**src/rtl/wb_fifo_device.sv**
```systemverilog
// rtl/wb_fifo_device.sv - Wishbone slave fronting a small FIFO with programmable wait states
module wb_fifo_device #(
    parameter int DAT_WIDTH   = 8,
    parameter int DEPTH       = 4,
    parameter int WAIT_STATES = 0
) (
    input  logic                     clk_i,
    input  logic                     rst_ni,
    input  logic                     cyc_i,
    input  logic                     stb_i,
    input  logic                     we_i,
    input  logic [DAT_WIDTH-1:0]     dat_i,
    output logic                     ack_o,
    output logic                     err_o,
    output logic                     rty_o,
    output logic [DAT_WIDTH-1:0]     dat_o,
    output logic [$clog2(DEPTH):0]   count_o,
    output logic                     full_o,
    output logic                     empty_o
);

    localparam int AW = $clog2(DEPTH);
    localparam int CW = AW + 1;
    localparam logic [CW-1:0] FULL_CNT = CW'(DEPTH);
    localparam logic [3:0]    WS_LOAD  = (WAIT_STATES > 0) ? 4'(WAIT_STATES - 1) : 4'd0;

    typedef enum logic [1:0] {
        S_IDLE = 2'd0,
        S_WAIT = 2'd1,
        S_RESP = 2'd2
    } state_t;

    state_t                 state_q,  state_d;
    logic [3:0]             wcnt_q,   wcnt_d;
    logic [AW-1:0]          wr_ptr_q, wr_ptr_d;
    logic [AW-1:0]          rd_ptr_q, rd_ptr_d;
    logic [CW-1:0]          count_q,  count_d;
    logic                   full_q,   full_d;
    logic                   empty_q,  empty_d;
    logic                   ack_q,    ack_d;
    logic                   rty_q,    rty_d;
    logic [DAT_WIDTH-1:0]   dat_q,    dat_d;
    logic [DAT_WIDTH-1:0]   mem_q [DEPTH];

    logic req;
    logic commit;
    logic push;
    logic pop;

    assign req = cyc_i && stb_i;

    always_comb begin
        state_d  = state_q;
        wcnt_d   = wcnt_q;
        wr_ptr_d = wr_ptr_q;
        rd_ptr_d = rd_ptr_q;
        count_d  = count_q;
        dat_d    = dat_q;
        ack_d    = 1'b0;
        rty_d    = 1'b0;
        commit   = 1'b0;
        push     = 1'b0;
        pop      = 1'b0;

        case (state_q)
            S_IDLE: begin
                if (req) begin
                    if (WAIT_STATES > 0) begin
                        state_d = S_WAIT;
                        wcnt_d  = WS_LOAD;
                    end else begin
                        state_d = S_RESP;
                        commit  = 1'b1;
                    end
                end
            end
            S_WAIT: begin
                // Dropping cyc_i abandons the cycle before anything commits.
                if (!cyc_i) begin
                    state_d = S_IDLE;
                    wcnt_d  = 4'd0;
                end else if (wcnt_q == 4'd0) begin
                    state_d = S_RESP;
                    commit  = 1'b1;
                end else begin
                    wcnt_d = wcnt_q - 4'd1;
                end
            end
            S_RESP: begin
                state_d = S_IDLE;
            end
            default: begin
                state_d = S_IDLE;
                wcnt_d  = 4'd0;
            end
        endcase

        if (commit) begin
            if (we_i) begin
                if (!full_q) begin
                    push  = 1'b1;
                    ack_d = 1'b1;
                end else begin
                    rty_d = 1'b1;
                end
            end else begin
                if (!empty_q) begin
                    pop   = 1'b1;
                    dat_d = mem_q[rd_ptr_q];
                    ack_d = 1'b1;
                end else begin
                    rty_d = 1'b1;
                end
            end
        end

        if (push) begin
            wr_ptr_d = wr_ptr_q + 1'b1;
            count_d  = count_q + 1'b1;
        end
        if (pop) begin
            rd_ptr_d = rd_ptr_q + 1'b1;
            count_d  = count_q - 1'b1;
        end

        full_d  = (count_d == FULL_CNT);
        empty_d = (count_d == '0);
    end

    always_ff @(posedge clk_i or negedge rst_ni) begin
        if (!rst_ni) begin
            state_q  <= S_IDLE;
            wcnt_q   <= 4'd0;
            wr_ptr_q <= '0;
            rd_ptr_q <= '0;
            count_q  <= '0;
            full_q   <= 1'b0;
            empty_q  <= 1'b1;
            ack_q    <= 1'b0;
            rty_q    <= 1'b0;
            dat_q    <= '0;
        end else begin
            state_q  <= state_d;
            wcnt_q   <= wcnt_d;
            wr_ptr_q <= wr_ptr_d;
            rd_ptr_q <= rd_ptr_d;
            count_q  <= count_d;
            full_q   <= full_d;
            empty_q  <= empty_d;
            ack_q    <= ack_d;
            rty_q    <= rty_d;
            dat_q    <= dat_d;
        end
    end

    // Storage is not reset; a reset only rewinds the pointers.
    always_ff @(posedge clk_i) begin
        if (push && rst_ni) begin
            mem_q[wr_ptr_q] <= dat_i;
        end
    end

    assign ack_o   = ack_q;
    assign rty_o   = rty_q;
    assign err_o   = 1'b0;
    assign dat_o   = dat_q;
    assign count_o = count_q;
    assign full_o  = full_q;
    assign empty_o = empty_q;

endmodule

```
**config.mk**
```make
export PLATFORM = ihp-sg13g2
export DESIGN_NAME = wb_fifo_device
export DESIGN_NICKNAME = d
export VERILOG_FILES = /design/src/rtl/wb_fifo_device.sv
export SDC_FILE = /design/constraint.sdc
export NUM_CORES = 1
export LEC_CHECK = 0
export ABC_AREA = 1
export ABC_CLOCK_PERIOD_IN_PS = 1600
export BUFFER_PORTS_ARGS = -buffer_cell sg13g2_buf_2
export CAP_MARGIN = 40
export CELL_PAD_IN_SITES_DETAIL_PLACEMENT = 1
export CELL_PAD_IN_SITES_GLOBAL_PLACEMENT = 2
export CORE_ASPECT_RATIO = 1.4
export CORE_MARGIN = 30
export CORE_UTILIZATION = 25
export DETAILED_ROUTE_END_ITERATION = 12
export PLACE_DENSITY = 0.53
export SLEW_MARGIN = 10
export SYNTH_ARGS = -nofsm -noshare
export SYNTH_HDL_FRONTEND = slang
export SYNTH_SLANG_ARGS = --single-unit
```
**constraint.sdc**
```tcl
create_clock -name clk_i -period 1.6 [get_ports clk_i]
set_clock_uncertainty 0.05 [all_clocks]
set_input_delay 0.08 -clock clk_i [delete_from_list [all_inputs] [get_ports clk_i]]
set_output_delay 0.08 -clock clk_i [all_outputs]
set_load 0.05 [all_outputs]
```
==> results.cfg, run 1 <==
[status]
status = completed

[power]
total_power_w = 0.00455
p_leak_nw = 764
ir_drop_uv = 8480
power.density_nw_per_um2 = 909

[global_route]
grt_pass1_wl_um = 13300
grt_usage = 0.0327
antenna_found_initial = 0
globalRouteOverflowTotal = 0
grt_max_degree = 9
grt_pass1_vias = 2078

[die]
io_pins = 29
core-area_um2 = 17400
dieArea_um2 = 37700
tapCellCount = 0
initial_core_util = 0.256
die_x_um = 173
die_h_um = 218
num_rows = 41

[place]
portBuffers = 27
pre_cts_ws_ns = 0.289
dpl_cell_area_um2 = 4770
dp_hpwl_um = 6730
gp_congestion = 0.494

[clock_network]
clk_latency_ns = 0.18
clockBufferDepth = 2
cts_root_buf = buf_8
cts_tree = done
clk_pin_slew_worst_paths_ns = 0.03
post_cts_resized = 0
htree_levels = 3
cts-buffers-inserted = 9
hold_buffers = 0
post-cts-setup-buffers = 0
clock-sinks = 52

[synthesis]
yosys_warnings = 1
synth_top_cell_by_area = dfrbpq_1
synth_cells = 258
syn_area_um2 = 4460
yosys.cell_types.count = 19
seq_area_frac_synth = 0.571
ys_top_cells_by_area = dfrbpq_1 57%, o21ai_1 11%, nand2_1 7.8%, buf_16 4.1%, inv_1 3.7%
synth_top_area_share = 0.571
ys_seq_elements = 52
syn_area_per_cell_um2 = 17.3

[setup_path]
crit_buf_inv = 3
cp_top_family = simple AND/OR/NAND/NOR gates
path_max_fanout = 8
required_ns = 1.60
max_stage_delay_ns = 0.20
worstPathArrival_ns = 1.29
crit_chain = inv_2, nand3_1, nor2b_2, inv_2, nor2b_2, nand3_1, buf_1, o21ai_1
end_kind = flip-flop
start_kind = flip-flop
critPathKind = reg -> reg
crit_path_top_delay_cell = nand3_1

[sta]
post-route-period-util = 0.806
hold_slack_ns = 0.0527
setup_viol = 0
drv_fanout = 0
finalHoldViolCount = 0
tns_ns = 0
fmax_mhz = 775
grt_setup_unrepaired = no
slew_violations = 0
slew_headroom = 0.873
fin_ws_ns = 0.310
worst_slew_pin_slew_ns = 0.318
layout_min_cycle_time_ns = 1.29

[drt]
wl_metal2_um = 4730
routed_wl_um = 8620
via_per_inst = 5.45
post-route-drc-count = 0
antenna_left = 0
drt_pass1_iterations = 4
first_iter_violations = 38
wl_per_cell_um = 25.8
dr_wl_metal3_um = 3860
wl_metal4_um = 26
via_count = 1820

[finish]
antennaDiodeCount = 0
stdcell_area_um2 = 5000
nNetsFinal = 345
n_fill_cell = 1296
final_common_cell = o21ai_1
layout-drive-gt1-share = 0.123
final_cell_mix = 56 x o21ai_1, 52 x dfrbpq_1, 48 x nand2_1
syn2layout_area_growth_pct = 12.3

[min_path]
worstHoldPathType = in -> reg

[run]
cap_violations = 0
per-stage QoR:
step	util	std cells
global placement	0.274	321
CTS	0.287	334
finish	0.287	334
floorplan	-	289
global route	0.287	334
detailed placement	0.274	321
final cells by class:
cell class / instances / area (um2) / area share
inverters: 32 / 178 / 0.0355
clock inverters: 4 / 21.8 / 0.00435
flip-flops and latches: 52 / 2550 / 0.509
clock buffers: 9 / 212 / 0.0424
tie cells: 33 / 240 / 0.0479
multi-input cells: 158 / 1420 / 0.284
repair buffers: 46 / 383 / 0.0765
Yosys cell counts (all sizes together):
cell    number
nand3       11
buf         14
dfrbpq      52
tielo        1
nor2        18
inv         32
mux2         8
xnor2        4
nand2       48
o21ai       56
tiehi        1
nor2b        2
a21oi        9
nand4        2
registers in the layout, indices dropped and copies added (netlist names):
signal    count
ack_o         1
count_o       3
dat_o         8
empty_o       1
full_o        1
mem_q        32
rd_ptr_q      2
rty_o         1
state_q       1
wr_ptr_q      2
cell families after synthesis:
group	Yosys count	share of synthesized area
AO/OA/AOI/OAI	65	0.132
XOR/XNOR	4	0.0130
buffers and inverters	46	0.106
flip-flops	52	0.571
multiplexers	8	0.0326
other	2	0.00326
AND/OR/NAND/NOR	81	0.141
report_power, final:
part / internal (W) / switching, W
sequential: 0.00243 / 0.000183
clock: 0.000422 / 0.000331
combinational: 0.000394 / 0.000789
per-layer routing:
metal   global-route usage  share of wire  vias up
Metal5                   0              0        -
Metal2              0.0831           0.55      818
Metal3              0.0514           0.45       11
Metal4                   0         0.0030        0
Metal1                   -              -      991
worst paths after layout:
check / start / endpoint / slack (ns) / cells after the start
max: state_q[1]$_DFFE_PN0P_ / mem_q[1][5]$_DFFE_PP_ / 0.31 / 8
min: cyc_i / rty_o$_DFF_PN0_ / 0.05 / 3
max reg2reg: state_q[1]$_DFFE_PN0P_ / mem_q[1][5]$_DFFE_PP_ / 0.31 / 8
min reg2reg: mem_q[0][5]$_DFFE_PP_ / mem_q[0][5]$_DFFE_PP_ / 0.24 / 2
max in group asynchronous: rst_ni / dat_o[5]$_DFFE_PN0P_ / 1.08 / 2
min in group asynchronous: rst_ni / dat_o[2]$_DFFE_PN0P_ / 0.10 / 1
worst reg2reg max path, stage by stage (launching register included):
cell and delay [ns]:
dfrbpq_1 0.19, inv_2 0.03, nand3_1 0.11, nor2b_2 0.13
inv_2 0.05, nor2b_2 0.08, nand3_1 0.20, buf_1 0.20
o21ai_1 0.11
(Power assumes the default switching activity.)
==> inputs of run 2 (changes only) <==
ABC_CLOCK_PERIOD_IN_PS = 1300   (was 1600)
clock period = 1.3 ns   (was 1.6 ns; I/O delays follow)
==> run 2 against run 1 <==
Sequential power grew 23%. Combinational power grew 26%. Cell area grew 1.2%. Maximum frequency grew 10%. Worst hold slack lost 0.013 ns. Non-clock buffer count grew 5. First-iteration DRC count grew 32%. Worst setup slack lost 0.18 ns. Global-route usage shrank 0.13 points. Via count shrank 1.9%.
==> results.cfg, run 2 (synthesis gave the netlist of run 1 again) <==
[status]
status = completed

[clock_network]
clk_pin_slew_worst_paths_ns = 0.03
cts_tree = done
htree_levels = 3
clock-sinks = 52
cts_root_buf = buf_8
post-cts-setup-buffers = 0
cts-buffers-inserted = 9
post_cts_resized = 0
clockBufferDepth = 2
clk_latency_ns = 0.18
hold_buffers = 0

[setup_path]
start_kind = flip-flop
crit_cells = 8
reg2reg_depth = 8
r2r_slack_ns = 0.13
r2r_end = mem_q[0][5]$_DFFE_PP_
cp_top_family = simple AND/OR/NAND/NOR gates
worstPathArrival_ns = 1.17
critPathLaunch = state_q[1]$_DFFE_PN0P_
path_max_fanout = 8
crit_end = mem_q[0][5]$_DFFE_PP_
r2r-start = state_q[1]$_DFFE_PN0P_
crit_path_top_delay_cell = dfrbpq_1
end_kind = flip-flop
max_stage_delay_ns = 0.19
required_ns = 1.30
crit_buf_inv = 3
critPathKind = reg -> reg
crit_chain = inv_2, nand3_1, nor2b_2, inv_2, nor2b_2, nand3_1, buf_1, o21ai_1

[finish]
final_cell_mix = 56 x o21ai_1, 52 x dfrbpq_1, 48 x nand2_1
layout-drive-gt1-share = 0.130
antennaDiodeCount = 0
nNetsFinal = 350
syn2layout_area_growth_pct = 13.6
largest_reg_flops = 32
finish.utilization = 0.291
n_fill_cell = 1298
layout.cells.non_filler = 339
regMostFlops = mem_q
final_common_cell = o21ai_1

[die]
tapCellCount = 0
core-area_um2 = 17400
dieArea_um2 = 37700
initial_core_util = 0.256
num_rows = 41
die_x_um = 173
die_h_um = 218
io_pins = 29

[sta]
grt_setup_unrepaired = no
hold_slack_ns = 0.0392
slew_headroom = 0.896
finalHoldViolCount = 0
post-route-period-util = 0.902
slew_violations = 0
setup_viol = 0
worst_slew_pin_slew_ns = 0.261
layout_min_cycle_time_ns = 1.17
drv_fanout = 0
fmax_mhz = 853
tns_ns = 0

[global_route]
grt_max_degree = 9
grt_pass1_vias = 2016
antenna_found_initial = 0
globalRouteOverflowTotal = 0
grt_pass1_wl_um = 13100
grt_usage = 0.0315

[drt]
drt_pass1_iterations = 3
wl_metal2_um = 4550
routed_wl_um = 8330
first_iter_violations = 50
dr_wl_metal3_um = 3780
via_per_inst = 5.27
via_count = 1785
wl_metal4_um = 0
wl_per_cell_um = 24.6
post-route-drc-count = 0
antenna_left = 0

[place]
dp.cells = 326
portBuffers = 27
dp_hpwl_um = 6540
gp_congestion = 0.498

[min_path]
worstHoldPathType = in -> reg

[run]
cap_violations = 0

[power]
ir_drop_uv = 7710
power.density_nw_per_um2 = 1110
p_leak_nw = 761
-- run 2: cell types whose count changed in the layout (fill, tap and decap cells not counted) --
cell	previous run	this run
buf_4	0	3
buf_1	19	21
-- run 2: routing by layer --
layer | part of all wire | vias to the layer above | GRT usage
Metal5 | 0 | - | 0
Metal4 | 0 | 0 | 0
Metal3 | 0.45 | 0 | 0.0512
Metal2 | 0.55 | 790 | 0.0776
Metal1 | - | 995 | -
-- run 2: report_power, final --
part	internal [W]	switching (W)
clock network	0.000519	0.000396
logic	0.000508	0.000985
registers	0.00299	0.000209
total	0.00402	0.00159
-- run 2: worst min path at each step --
stage                 from              end  slack (ns)  depth (start not counted)
floorplan           rst_ni  ack_o$_DFF_PN0_        0.11                          0
global placement     cyc_i  rty_o$_DFF_PN0_        0.23                          3
detailed placement   cyc_i  rty_o$_DFF_PN0_        0.23                          3
CTS                  cyc_i  rty_o$_DFF_PN0_        0.03                          3
global route         cyc_i  rty_o$_DFF_PN0_        0.03                          3
finish               cyc_i  rty_o$_DFF_PN0_        0.04                          3
-- run 2: tightest hold or removal path: stages --
cell and delay, ns:
buf_2 0.06, nand3_1 0.06, nor2_1 0.04
-- run 2: final cells by class --
cell class              instances  area (um2)  share of cell area
clock inverters                 4        21.8             0.00430
repair buffers                 51         441              0.0871
multi-input cells             158        1420               0.281
flip-flops and latches         52        2550               0.503
clock buffers                   9         212              0.0419
tie cells                      33         240              0.0473
inverters                      32         178              0.0351
-- run 2: metrics by stage --
step | setup slack, ns | cell area (um2) | total power (W)
final | 0.127 | 5060 | 0.00561
after global routing | 0.00153 | 5060 | 0.00596
after CTS | 0.0883 | 5060 | 0.00571
after detailed placement | 0.0986 | 4830 | 0.00477
after global placement | 0.130 | 4830 | 0.00476
after floorplan | 0.175 | 4680 | 0.00427
==> inputs of run 3 (changes only) <==
CTS_BUF_LIST = sg13g2_buf_4   (was unset)
==> run 3 against run 2 <==
Register-to-register slack barely moved. Cell count rose by 2.4%. Utilization rose by 0.28 points. Global-route usage barely moved. Critical path type is now in -> reg. Count of clock-buffer cells in the layout did not move. Highest routed layer is now Metal4. Sequential share of layout area fell by 0.48 points. Routed wire length rose by 0.37%.
==> results.cfg, run 3 (synthesis gave the netlist of run 1 again) <==
[status]
status = completed

[clock_network]
clk_pin_slew_worst_paths_ns = 0.05
post_cts_resized = 0
clk_latency_ns = 0.24
hold_buffers = 6
cts_tree = done
post-cts-setup-buffers = 0
clock-sinks = 52
htree_levels = 3
clockBufferDepth = 2
cts_root_buf = buf_4
cts-buffers-inserted = 9

[sta]
grt_setup_unrepaired = no
setup_viol = 0
worst_slew_pin_slew_ns = 0.261
fmax_mhz = 827
finalHoldViolCount = 0
post-route-period-util = 0.931
slew_violations = 0
fin_ws_ns = 0.0903
layout_min_cycle_time_ns = 1.21
slew_headroom = 0.896
drv_fanout = 0
tns_ns = 0

[setup_path]
cp_top_family = buffers and inverters
worstPathArrival_ns = 1.27
start_kind = primary input
max_stage_delay_ns = 0.34
path_max_fanout = 8
required_ns = 1.36
crit_buf_inv = 4
crit_path_top_delay_cell = dlygate4sd3_1
critPathKind = in -> reg
crit_chain = dlygate4sd3_1, buf_2, nand3_1, nor2b_2, inv_2, nor2b_2, nand3_1, buf_1, o21ai_1
end_kind = flip-flop

[global_route]
antenna_found_initial = 0
grt_max_degree = 9
grt_pass1_wl_um = 13100
grt_pass1_vias = 2030
grt_usage = 0.0316
globalRouteOverflowTotal = 0

[drt]
routed_wl_um = 8360
drt_pass1_iterations = 3
antenna_left = 0
post-route-drc-count = 0
wl_per_cell_um = 24.1
via_count = 1822
first_iter_violations = 43
via_per_inst = 5.25

[finish]
syn2layout_area_growth_pct = 14.7
antennaDiodeCount = 0
final_cell_mix = 56 x o21ai_1, 52 x dfrbpq_1, 48 x nand2_1
n_fill_cell = 1300
largest_reg_flops = 32
nNetsFinal = 358
layout-drive-gt1-share = 0.127
layout.cells.non_filler = 347
final_common_cell = o21ai_1
regMostFlops = mem_q

[run]
cap_violations = 0

[die]
die_x_um = 173
die_h_um = 218
num_rows = 41
io_pins = 29
initial_core_util = 0.256
dieArea_um2 = 37700
tapCellCount = 0
core-area_um2 = 17400

[place]
gp_congestion = 0.498
pre_cts_ws_ns = 0.0986
dp.cells = 326
portBuffers = 27
dp_hpwl_um = 6540

[power]
ir_drop_uv = 7190
p_leak_nw = 756
power.density_nw_per_um2 = 1040

[min_path]
worstHoldPathType = in -> reg
-- run 3: final cells by class --
cell class,instances,area (um2),share of cell area
Sequential cell,52,2550,0.498
Multi-Input combinational cell,158,1420,0.278
Clock buffer,9,131,0.0256
Clock inverter,4,21.8,0.00426
Tie cell,33,240,0.0469
Timing Repair Buffer,59,572,0.112
Inverter,32,178,0.0348
-- run 3: layer usage --
metal / track usage / wire length (um) / vias to the layer above
Metal2: 0.0789 / 4580 / 806
Metal1: - / - / 1012
Metal5: 0 / 0 / -
Metal4: 0 / 5 / 0
Metal3: 0.0509 / 3780 / 4
-- run 3: through the flow --
stage | utilization | instance area (um2) | hold WS [ns] | total power, W
floorplan | - | 4680 | 0.112 | 0.00427
global placement | 0.277 | 4830 | 0.225 | 0.00476
detailed placement | 0.277 | 4830 | 0.227 | 0.00477
CTS | 0.292 | 5080 | 0.00435 | 0.00541
global route | 0.294 | 5110 | 0.0132 | 0.00566
finish | 0.294 | 5110 | 0.0184 | 0.00531
-- run 3: worst reg2reg max path, stage delays in order (launching register included) --
cell and delay [ns]:
dfrbpq_1 0.20, inv_2 0.03, nand3_1 0.09, nor2b_2 0.12, inv_2 0.05, nor2b_2 0.08
nand3_1 0.14, buf_1 0.18, o21ai_1 0.11
-- run 3: worst paths after layout --
kind,startpoint,end,slack [ns],cells after the start
setup / recovery,stb_i,mem_q[0][5]$_DFFE_PP_,0.09,9
hold / removal,dat_i[1],mem_q[2][1]$_DFFE_PP_,0.02,3
setup reg to reg,state_q[1]$_DFFE_PN0P_,mem_q[0][5]$_DFFE_PP_,0.13,8
hold reg to reg,rd_ptr_q[0]$_DFFE_PN0P_,rd_ptr_q[0]$_DFFE_PN0P_,0.24,1
max in group asynchronous,rst_ni,dat_o[5]$_DFFE_PN0P_,0.29,4
min in group asynchronous,rst_ni,dat_o[2]$_DFFE_PN0P_,0.39,2
-- run 3: power by group --
group,switching (W),internal [W]
registers,0.000209,0.00298
logic,0.000984,0.000520
clock network,0.000351,0.000264
total,0.00154,0.00376
